`config.mk`:
```
export PLATFORM = asap7
export DESIGN_NAME = matrix_feeder
export DESIGN_NICKNAME = d
export VERILOG_FILES = /design/src/rtl/matrix_feeder.sv
export SDC_FILE = /design/constraint.sdc
export NUM_CORES = 1
export LEC_CHECK = 0
export BUFFER_PORTS_ARGS = -buffer_cell BUFx4_ASAP7_75t_R
export CAP_MARGIN = 20
export CORE_ASPECT_RATIO = 1.25
export CORE_MARGIN = 1.2
export CORE_UTILIZATION = 35
export CORNER = BC
export CTS_BUF_LIST = BUFx4_ASAP7_75t_R BUFx8_ASAP7_75t_R
export DETAILED_ROUTE_END_ITERATION = 8
export PLACE_DENSITY_LB_ADDON = 0.25
export SYNTH_ARGS = -nofsm -noshare
export SYNTH_HDL_FRONTEND = slang
export SYNTH_SLANG_ARGS = --single-unit
```
`constraint.sdc`:
```
# times in ps, capacitances in fF
create_clock -name clk -period 245 [get_ports clk]
set_input_delay 24.5 -clock clk [delete_from_list [all_inputs] [get_ports clk]]
set_output_delay 24.5 -clock clk [all_outputs]
set_load 1 [all_outputs]
```
`src/rtl/matrix_feeder.sv`:
```
// ============================================================================
// Module   : matrix_feeder
// Purpose  : Buffers an upstream byte stream and delivers it to a matrix
//            multiplier, one BYTES_PER_MAT-byte X matrix per start pulse.
//            Optional macro MATRIX_FEEDER_STATS_EN enables the mat_cnt counter.
// Revision : 1.0 - initial release
// ============================================================================
`default_nettype none

module matrix_feeder #(
  parameter int BYTES_PER_MAT = 32,
  parameter int FIFO_DEPTH    = 64
) (
  input  logic       clk,
  input  logic       rst,
  input  logic       s_valid,
  input  logic [7:0] s_data,
  output logic       s_ready,
  input  logic       finish,
  output logic       start_in,
  output logic       valid_input,
  output logic [7:0] X_load,
  output logic       busy,
  output logic [7:0] mat_cnt
);

  localparam int AW = (FIFO_DEPTH > 1) ? $clog2(FIFO_DEPTH) : 1;
  localparam int CW = (BYTES_PER_MAT > 1) ? $clog2(BYTES_PER_MAT) : 1;

  localparam logic [AW:0]   c_FULL      = (AW+1)'(FIFO_DEPTH);
  localparam logic [AW:0]   c_MAT_BYTES = (AW+1)'(BYTES_PER_MAT);
  localparam logic [AW:0]   c_CNT_ONE   = (AW+1)'(1);
  localparam logic [AW-1:0] c_PTR_ONE   = AW'(1);
  localparam logic [CW-1:0] c_LAST      = CW'(BYTES_PER_MAT - 1);
  localparam logic [CW-1:0] c_BYTE_ONE  = CW'(1);

  typedef enum logic [1:0] {
    S_IDLE     = 2'd0,
    S_START    = 2'd1,
    S_STREAM   = 2'd2,
    S_WAIT_FIN = 2'd3
  } state_t;

  state_t          r_state;
  state_t          w_next;
  logic [7:0]      r_mem [FIFO_DEPTH];
  logic [AW-1:0]   r_wr_ptr;
  logic [AW-1:0]   r_rd_ptr;
  logic [AW:0]     r_count;
  logic [CW-1:0]   r_byte_cnt;
  logic            r_start_in;
  logic            r_valid;
  logic [7:0]      r_x_load;
  logic            w_push;
  logic            w_pop;

  // Full is judged on stored occupancy alone, so a same-cycle pop never
  // opens the input while the buffer is at capacity.
  assign s_ready     = (r_count != c_FULL);
  assign w_push      = s_valid & s_ready;
  assign start_in    = r_start_in;
  assign valid_input = r_valid;
  assign X_load      = r_x_load;
  assign busy        = (r_state != S_IDLE);

  always_comb begin
    w_next = r_state;
    w_pop  = 1'b0;
    case (r_state)
      S_IDLE: begin
        if (r_count >= c_MAT_BYTES) w_next = S_START;
      end
      S_START: begin
        w_next = S_STREAM;
        w_pop  = 1'b1;
      end
      S_STREAM: begin
        if (r_byte_cnt == c_LAST) w_next = S_WAIT_FIN;
        else                      w_pop  = 1'b1;
      end
      S_WAIT_FIN: begin
        if (finish) w_next = S_IDLE;
      end
      default: w_next = S_IDLE;
    endcase
  end

  always_ff @(posedge clk or posedge rst) begin
    if (rst) begin
      r_state    <= S_IDLE;
      r_byte_cnt <= '0;
    end else begin
      r_state <= w_next;
      if (r_state == S_STREAM && r_byte_cnt != c_LAST) r_byte_cnt <= r_byte_cnt + c_BYTE_ONE;
      else                                             r_byte_cnt <= '0;
    end
  end

  always_ff @(posedge clk) begin
    if (w_push) r_mem[r_wr_ptr] <= s_data;
  end

  always_ff @(posedge clk or posedge rst) begin
    if (rst) begin
      r_wr_ptr <= '0;
      r_rd_ptr <= '0;
      r_count  <= '0;
    end else begin
      if (w_push) r_wr_ptr <= r_wr_ptr + c_PTR_ONE;
      if (w_pop)  r_rd_ptr <= r_rd_ptr + c_PTR_ONE;
      case ({w_push, w_pop})
        2'b10:   r_count <= r_count + c_CNT_ONE;
        2'b01:   r_count <= r_count - c_CNT_ONE;
        default: r_count <= r_count;
      endcase
    end
  end

  // Outputs are registered from the next state so they line up with it.
  always_ff @(posedge clk or posedge rst) begin
    if (rst) begin
      r_start_in <= 1'b0;
      r_valid    <= 1'b0;
      r_x_load   <= 8'd0;
    end else begin
      r_start_in <= (w_next == S_START);
      r_valid    <= w_pop;
      r_x_load   <= w_pop ? r_mem[r_rd_ptr] : 8'd0;
    end
  end

`ifdef MATRIX_FEEDER_STATS_EN
  logic [7:0] r_mat_cnt;

  always_ff @(posedge clk or posedge rst) begin
    if (rst) begin
      r_mat_cnt <= 8'd0;
    end else if (r_state == S_STREAM && w_next == S_WAIT_FIN) begin
      r_mat_cnt <= r_mat_cnt + 8'd1;
    end
  end

  assign mat_cnt = r_mat_cnt;
`else
  assign mat_cnt = 8'd0;
`endif

endmodule

`default_nettype wire

```
==> flow_summary.json, run 1 <==
{
  "endpoint_kind": "register",
  "postPlaceCellArea_sq_um": 393,
  "cts_buffers": 61,
  "synth.yosys.seq_area_share_pct": 43.1,
  "fin_hold_ws_ps": 8.81,
  "insertion_delay_ps": 75,
  "synth_cells": 2932,
  "hold_path_end": "r_mem[38][0]",
  "leakagePower_nw": 279,
  "final_hold_viol_count": 0,
  "grt_overflow": 0,
  "gp_congestion": 0.601,
  "clockBufferDepth": 3,
  "worst_pin_slew_ps": 171,
  "start_kind": "register",
  "fmax_mhz": 3970,
  "fin_area_sq_um": 417,
  "violations": "negative setup slack",
  "period_minus_slack_ps": 252,
  "io_pins": 32,
  "cts_max_level": 2,
  "final_nets": 3031,
  "period_share_pct": 103,
  "multi_input_area_sq_um": 186,
  "p_per_area_mw_per_mm2": 44700,
  "crit_required_ps": 310,
  "rsz0062_at_grt": "yes",
  "dp_hpwl_mm": 6.30,
  "avgSynthCellArea_sq_um": 0.129,
  "yosys_warnings": 1,
  "netlist-cell-type-count": 45,
  "setup_viol": 8,
  "crit-reg2reg-capture": "X_load[4]",
  "ir_drop_uv": 11100,
  "setup_tns_ps": -32.5,
  "ant_nets": 0,
  "core_area_sq_mm": 0.00107,
  "status": "finished, violations left",
  "cts.sinks": 548,
  "dr.pass1.iters": 4,
  "drv_slew": 0,
  "criticalPathCategory": "reg -> reg",
  "min_path_cells": 4,
  "drt_iter0_markers": 616,
  "yosysMostFrequentCell": "NAND2x1",
  "grt_pass1_vias": 23200,
  "synth.top_cell.area_share_pct": 39.5,
  "setup_ws_ps": -6.95,
  "synthArstFlopShare_pct": 6.57,
  "relSlewSlack_pct": 46.5,
  "detail_route.wl_per_cell_microns": 2.78,
  "fp.dieW_microns": 31.8,
  "io_buffers": 23,
  "synth_flop_cell": "DFFHQNx1",
  "seq_area_sq_um": 163,
  "hp-start": "s_data[0]",
  "grt_pass1_wl_mm": 13.7,
  "hold_path_class": "in -> reg",
  "syn_area_sq_um": 378,
  "synth_seq_cells": 548,
  "yosys.area.top_type": "DFFHQNx1",
  "drc": 0,
  "area_delta_synth_final_pct": 10.1,
  "synth_top_cells_by_area": "DFFHQNx1, NAND2x1, OA21x2",
  "wl_mm": 9.46,
  "rows": 135,
  "dieArea_sq_mm": 0.00125,
  "n_antenna_cell": 0,
  "maxCapViolCount": 0,
  "initial_core_util_pct": 35.4,
  "clk_pin_slew_ps": 13,
  "tritoncts": "done",
  "n_fill_cell": 4979,
  "fin_skew_ps": 6.84,
  "root_buffer": "BUFx8",
  "synth_common_cells": "NAND2x1, DFFHQNx1, OA21x2",
  "grt_max_degree": 65,
  "track_usage_pct": 8.81,
  "r2r.worst_path.cells": 9,
  "drive_above_1_share_pct": 36.5,
  "cp.arrival_ps": 317,
  "r2r_setup_slack_ps": -7,
  "dieHeight_microns": 39.2,
  "vias": 26300,
  "r2r_start": "r_rd_ptr[0]",
  "critPathMaxFanout": 27,
  "routed_via_density": 7.71
}
==> how the worst max path moves through the flow <==
stage,from,endpoint,slack (ps),depth (start not counted)
floorplan,r_byte_cnt[0],r_count[2],-28,10
global placement,r_byte_cnt[2],r_count[6],-13,10
detailed placement,r_byte_cnt[2],r_count[6],-11,10
CTS,r_rd_ptr[1],X_load[5],-2,7
global route,r_rd_ptr[0],X_load[6],-13,8
finish,r_rd_ptr[0],X_load[4],-7,9
==> routing by layer <==
metal | up-vias | routed length (microns) | GRT usage, %
M1 | 9918 | - | -
M2 | 15000 | 3670 | 20.2
M3 | 1215 | 4950 | 19.5
M4 | 133 | 670 | 1.39
M5 | 0 | 162 | 1.34
M6 | 0 | 0 | 0
M7 | - | 0 | 0
==> what timing repair did <==
item / 4_1_cts / 5_1_grt
endpoints found under the setup margin: 12 / 40
gates resized for setup: 6 / 41
gates cloned: 1 / 6
setup buffers: 3 / 14
pin swaps: 3 / 25
hold buffers: 19 / 0
endpoints found under the hold margin: 106 / 0
==> layout make-up <==
cell class / count / share of cell area (%)
Multi-Input combinational cell: 1898 / 44.7
Sequential cell: 548 / 39.1
Timing Repair Buffer: 256 / 7.03
Clock buffer: 104 / 3.81
Tap cell: 338 / 2.37
Inverter: 209 / 2.24
Tie cell: 44 / 0.462
Clock inverter: 8 / 0.259
==> critical path, stage by stage, from the launching register on <==
cell and delay, ps:
DFFASRHQNx1 48, BUFx6f 21, BUFx12f 17, BUFx4f 31, NAND2x1 8, OA211x2 25
OA21x2 18, OR4x1 27, OAI22x1 13, OAI22x1 11
==> cell usage in the layout (no fill, tap or decap), types with 73 or more instances in the layout <==
| master | instances |
|---|---|
| OA21x2 | 420 |
| AO21x1 | 231 |
| AND2x2 | 90 |
| NAND2x1 | 581 |
| DFFHQNx1 | 512 |
| OA211x2 | 167 |
| BUFx8 | 73 |
| AND3x1 | 142 |
| BUFx3 | 126 |
| INVx1 | 206 |
==> flip-flops by register name, indices dropped and copies added (netlist names) <==
signal       cells
r_byte_cnt       5
r_mem          512
r_count          7
X_load           8
start_in         1
valid_input      1
r_wr_ptr         6
r_state          2
r_rd_ptr         6
==> where the power goes <==
part | switching [mW] | internal (mW) | leakage (nW)
Combinational | 4.00 | 4.56 | 189
Clock | 1.24 | 1.65 | 13.9
Sequential | 1.00 | 6.15 | 76.4
==> stage by stage <==
stage                     power [mW]  std cells  worst slack (ps)  util (%)
after floorplan                 14.0       2974             -27.7         -
after global placement          15.4       3250             -13.1      36.8
after detailed placement        15.5       3250             -10.6      36.8
after CTS                       18.4       3385             -1.76      38.6
after global routing            19.1       3405             -13.0      39.0
final                           18.6       3405             -6.95      39.0
==> kinds of logic (layout without fill, tap and decap cells) <==
kind of cell / after synthesis / after routing / synth area share, %
xor gates and xnor gates: 18 / 18 / 0.778
AOI/OAI and AO/OA: 904 / 904 / 25.2
DFF: 548 / 548 / 43.1
and+or+nand+nor: 975 / 975 / 22.9
other: 2 / 44 / 0.0231
buffers and inverters: 484 / 577 / 7.93
adders and majority gates: 1 / 1 / 0.0539
Power figures use the tool's default switching activity.
==> run 2: changes to the inputs <==
==> constraint.sdc (replaced) <==
# times in ps, capacitances in fF
create_clock -name clk -period 230 [get_ports clk]
set_input_delay 23 -clock clk [delete_from_list [all_inputs] [get_ports clk]]
set_output_delay 23 -clock clk [all_outputs]
set_load 1 [all_outputs]
==> flow_summary.json, run 2 (same netlist as run 1, synthesis figures left out) <==
{
  "p_per_area_mw_per_mm2": 47900,
  "seq_area_sq_um": 163,
  "final_cell_mix": "NAND2x1, DFFHQNx1, OA21x2",
  "detail_route.wl_per_cell_microns": 2.85,
  "crit-reg2reg-capture": "X_load[2]",
  "routed_via_density": 7.75,
  "fmax_mhz": 3970,
  "ir_drop_uv": 11800,
  "leakagePower_nw": 292,
  "fin_cells": 3466,
  "mostFrequentLayoutCell": "NAND2x1",
  "final_util_pct": 40.0,
  "io_pins": 32,
  "period_minus_slack_ps": 252,
  "root_buffer": "BUFx8",
  "cp.arrival_ps": 314,
  "fp.dieW_microns": 31.8,
  "grt_max_degree": 65,
  "critPathMaxFanout": 8,
  "criticalPathCategory": "reg -> reg",
  "maxCapViolCount": 0,
  "dp_hpwl_mm": 6.45,
  "dr.pass1.iters": 5,
  "relSlewSlack_pct": 53.3,
  "hold_path_end": "r_mem[6][7]",
  "min_path_cells": 2,
  "cts_buffers": 61,
  "wl_mm": 9.87,
  "grt_overflow": 0,
  "cts.sinks": 548,
  "area_delta_synth_final_pct": 12.8,
  "hp-start": "s_data[7]",
  "dieHeight_microns": 39.2,
  "violations": "negative setup slack",
  "tritoncts": "done",
  "io_buffers": 23,
  "fin_skew_ps": 6.76,
  "cts_max_level": 2,
  "worst_pin_slew_ps": 149,
  "crit_required_ps": 293,
  "dieArea_sq_mm": 0.00125,
  "final_nets": 3094,
  "vias": 26900,
  "gp_congestion": 0.602,
  "drive_above_1_share_pct": 38.3,
  "drc": 0,
  "fin_hold_ws_ps": 4.74,
  "r2r_start": "r_rd_ptr[0]",
  "power.total_mw": 20.5,
  "grt_pass1_wl_mm": 14.4,
  "drv_slew": 0,
  "status": "finished, violations left",
  "insertion_delay_ps": 74,
  "setup_ws_ps": -21.6,
  "setup_viol": 11,
  "n_antenna_cell": 0,
  "largest_reg_flops": 512,
  "period_share_pct": 109,
  "endpoint_kind": "register",
  "final_hold_viol_count": 0,
  "clockBufferDepth": 3,
  "track_usage_pct": 9.30,
  "regMostFlops": "r_mem",
  "ant_nets": 0,
  "multi_input_area_sq_um": 188,
  "core_area_sq_mm": 0.00107,
  "r2r.worst_path.cells": 9,
  "initial_core_util_pct": 35.4,
  "drt_iter0_markers": 558,
  "grt_pass1_vias": 23900,
  "rows": 135,
  "dp_cells": 3280,
  "start_kind": "register",
  "rsz0062_at_grt": "yes",
  "n_fill_cell": 5049,
  "r2r_setup_slack_ps": -22,
  "hold_path_class": "in -> reg",
  "clk_pin_slew_ps": 13
}
[run 2: worst max path at each step]
stage | startpoint | endpoint | slack [ps] | cells past startpoint
CTS | r_byte_cnt[3] | r_count[6] | -17 | 10
detailed placement | r_byte_cnt[2] | r_count[6] | -13 | 10
floorplan | r_byte_cnt[0] | r_count[2] | -43 | 10
finish | r_rd_ptr[0] | X_load[2] | -22 | 9
global placement | r_byte_cnt[2] | r_count[6] | -14 | 10
global route | r_rd_ptr[0] | X_load[2] | -23 | 9
[run 2: metrics by stage]
stage	instance area [sq um]	setup TNS [ps]	worst slack [ps]
finish	427	-181	-21.6
CTS	424	-94.4	-17.1
floorplan	381	-277	-42.7
detailed placement	397	-189	-13.5
global route	427	-237	-23.2
global placement	397	-112	-13.5
[run 2: layout make-up]
| type | instances | share of cell area [%] |
|---|---|---|
| inverters | 209 | 2.21 |
| multi-input cells | 1898 | 43.9 |
| clock inverters | 12 | 0.191 |
| flip-flops and latches | 548 | 38.2 |
| clock buffers | 98 | 3.71 |
| tie cells | 44 | 0.451 |
| repair buffers | 319 | 9.05 |
| well taps | 338 | 2.31 |
[run 2: timing repair]
item,in CTS,in global routing
gates resized for setup,108,22
hold endpoints to repair,94,0
pin swaps,32,20
setup endpoints to repair,44,94
cloned,17,4
setup buffers,26,13
hold buffers,16,0
[run 2: where the power goes]
| group | switching [mW] | internal, mW | leakage, nW | total [mW] |
|---|---|---|---|---|
| Combinational | 4.45 | 5.29 | 201 | 9.74 |
| Sequential | 1.08 | 6.55 | 76.4 | 7.63 |
| Clock | 1.34 | 1.77 | 14.1 | 3.10 |
[run 2: per-layer routing]
layer	wire length [microns]	part of all wire [%]	vias up	track usage (%)
M1	-	-	10000	-
M2	3750	38	15300	21.2
M3	5130	52	1332	20.4
M4	759	7.7	146	1.56
M5	219	2.2	2	1.58
M6	0	0	2	0.00497
M7	11	0.11	-	0.0888
[run 2: worst max-delay path, stage by stage, from the launching register on]
cell and delay (ps):
DFFASRHQNx1 47, BUFx3 19, BUFx12f 16, BUFx12f 19
BUFx4 28, OA211x2 23, OA21x2 17, OR4x1 30
OAI22x1 16, OAI22x1 11
==> run 3: changes to the inputs <==
--- a/config.mk
+++ b/config.mk
@@ -9,7 +9,7 @@
 export CAP_MARGIN = 20
 export CORE_ASPECT_RATIO = 1.25
 export CORE_MARGIN = 1.2
-export CORE_UTILIZATION = 35
+export CORE_UTILIZATION = 52
 export CORNER = BC
 export CTS_BUF_LIST = BUFx4_ASAP7_75t_R BUFx8_ASAP7_75t_R
 export DETAILED_ROUTE_END_ITERATION = 8
==> flow_summary.json, run 3 (same netlist as run 1, synthesis figures left out) <==
{
  "crit_required_ps": 284,
  "n_antenna_cell": 0,
  "rows": 111,
  "period_share_pct": 108,
  "hold_path_class": "in -> reg",
  "p_per_area_mw_per_mm2": 48000,
  "drc": 0,
  "track_usage_pct": 12.0,
  "endpoint_kind": "register",
  "seq_area_sq_um": 163,
  "cts.sinks": 548,
  "status": "finished, violations left",
  "dieArea_sq_um": 864,
  "m4_usage_pct": 2.61,
  "grt_overflow": 0,
  "cpMaxStageDelayCell": "DFFASRHQNx1",
  "leakagePower_nw": 289,
  "detail_route.wl_per_cell_microns": 2.68,
  "root_buffer": "BUFx8",
  "fp.dieW_microns": 26.5,
  "mostFrequentLayoutCell": "NAND2x1",
  "grt_pass1_wl_mm": 13.3,
  "fin_skew_ps": 4.34,
  "io_buffers": 23,
  "tritoncts": "done",
  "setup_tns_ps": -168,
  "final_hold_viol_count": 0,
  "path_cells": "OR4x1 -> OR3x2 -> NAND3x2 -> INVx8 -> AND2x4 -> FAx1 -> BUFx3 -> NOR2x1 -> AO33x2 -> XNOR2x1",
  "rsz0062_at_grt": "yes",
  "grt.m2_usage_pct": 27.7,
  "fin_cells": 3328,
  "drv_slew": 0,
  "core_area_sq_um": 722,
  "criticalPathCategory": "reg -> reg",
  "start_kind": "register",
  "violations": "negative setup slack",
  "n_fill_cell": 3609,
  "worst_pin_slew_ps": 143,
  "area_delta_synth_final_pct": 11.1,
  "cts_max_level": 2,
  "grt_pass1_vias": 23800,
  "io_pins": 32,
  "setup_viol": 11,
  "use_m3_pct": 25.7,
  "fmax_mhz": 4040,
  "wl_mm": 8.92,
  "drive_above_1_share_pct": 37.9,
  "cp.arrival_ps": 302,
  "relSlewSlack_pct": 55.2,
  "vias": 26400,
  "clk_pin_slew_ps": 13,
  "final_cell_mix": "NAND2x1, DFFHQNx1, OA21x2",
  "ant_nets": 0,
  "dp_cells": 3157,
  "maxCapViolCount": 0,
  "critPathBufInv": 2,
  "clockBufferDepth": 3,
  "period_minus_slack_ps": 248,
  "multi_input_area_sq_um": 188,
  "drt_iter0_markers": 614,
  "final_nets": 3073,
  "path_delay_family": "simple AND/OR/NAND/NOR gates",
  "critPathMaxFanout": 3,
  "final_util_pct": 58.2,
  "insertion_delay_ps": 70,
  "dp_hpwl_mm": 5.85,
  "initial_core_util_pct": 52.4,
  "gp_congestion": 0.612,
  "dr.pass1.iters": 6,
  "setup_ws_ps": -17.7,
  "cts_buffers": 60,
  "routed_via_density": 7.95,
  "ir_drop_uv": 14000,
  "busiest_layer": "M2",
  "largest_reg_flops": 512,
  "grt_max_degree": 65,
  "regMostFlops": "r_mem",
  "power.total_mw": 20.2,
  "slowest_delay_ps": 44,
  "place_ws_ps": -20.9,
  "dieHeight_microns": 32.6
}
==> run 3: cell types whose count changed in the layout (fill, tap and decap cells not counted), moves of 4 or more <==
cell     delta
AND3x1      +6
BUFx12f    -10
AND3x4      -5
BUFx6f      -7
BUFx8       +4
BUFx3       +4
BUFx2       -9
NAND2x1     -6
NAND2x2     +8
==> run 3: routing by layer <==
layer | up-vias | wire length, microns
M3 | 1601 | 4570
M4 | 157 | 963
M2 | 14700 | 3160
M5 | 4 | 220
M7 | - | 3
M1 | 10000 | -
M6 | 2 | 2
==> run 3: layout make-up <==
| cell class | instances | area share [%] |
|---|---|---|
| Multi-Input combinational cell | 1903 | 44.7 |
| Sequential cell | 548 | 38.8 |
| Timing Repair Buffer | 294 | 8.21 |
| Clock buffer | 103 | 3.96 |
| Inverter | 209 | 2.23 |
| Tap cell | 222 | 1.54 |
| Tie cell | 44 | 0.458 |
| Clock inverter | 5 | 0.139 |
==> run 3: repair_timing <==
item | in CTS | in global routing
resized for setup | 68 | 28
setup buffers | 23 | 20
endpoints found under the setup margin | 50 | 162
pin swaps | 21 | 29
endpoints found under the hold margin | 51 | 0
cloned | 6 | 7
hold buffers | 8 | 0
==> run 3: report_power, final <==
group | internal (mW) | switching [mW] | total, mW | leakage, nW
registers | 6.55 | 1.08 | 7.62 | 76.4
clock network | 1.84 | 1.30 | 3.14 | 14.5
logic | 5.07 | 4.35 | 9.42 | 198
total | 13.5 | 6.73 | 20.2 | 289
==> run 3: path summary, 6_finish.rpt <==
| kind | start | end | slack (ps) | cells after the start |
|---|---|---|---|---|
| max in group asynchronous | rst | X_load[6] | 189 | 5 |
| hold / removal | s_data[3] | r_mem[32][3] | 2 | 2 |
| setup / recovery | r_byte_cnt[3] | r_count[6] | -18 | 10 |
| setup reg to reg | r_byte_cnt[3] | r_count[6] | -18 | 10 |
| hold reg to reg | r_mem[48][5] | r_mem[48][5] | 44 | 2 |
| min in group asynchronous | rst | valid_input | 4 | 5 |
==> run 3: worst register-to-register path: cells and delay by family, from the launching register on <==
family                     cells  stage delay [ps]
and+or+nand+nor                5              100
DFF                            1               44
adders and majority gates      1               22
buffers and inverters          2               28
xor gates and xnor gates       1                9
AOI/OAI and AO/OA              1               29
==> run 3: metrics by stage <==
step	hold slack, ps	area, sq um
final	1.78	420
after global routing	1.09	420
after CTS	1.18	416
after detailed placement	43.5	392
after global placement	43.6	392
after floorplan	32.7	381
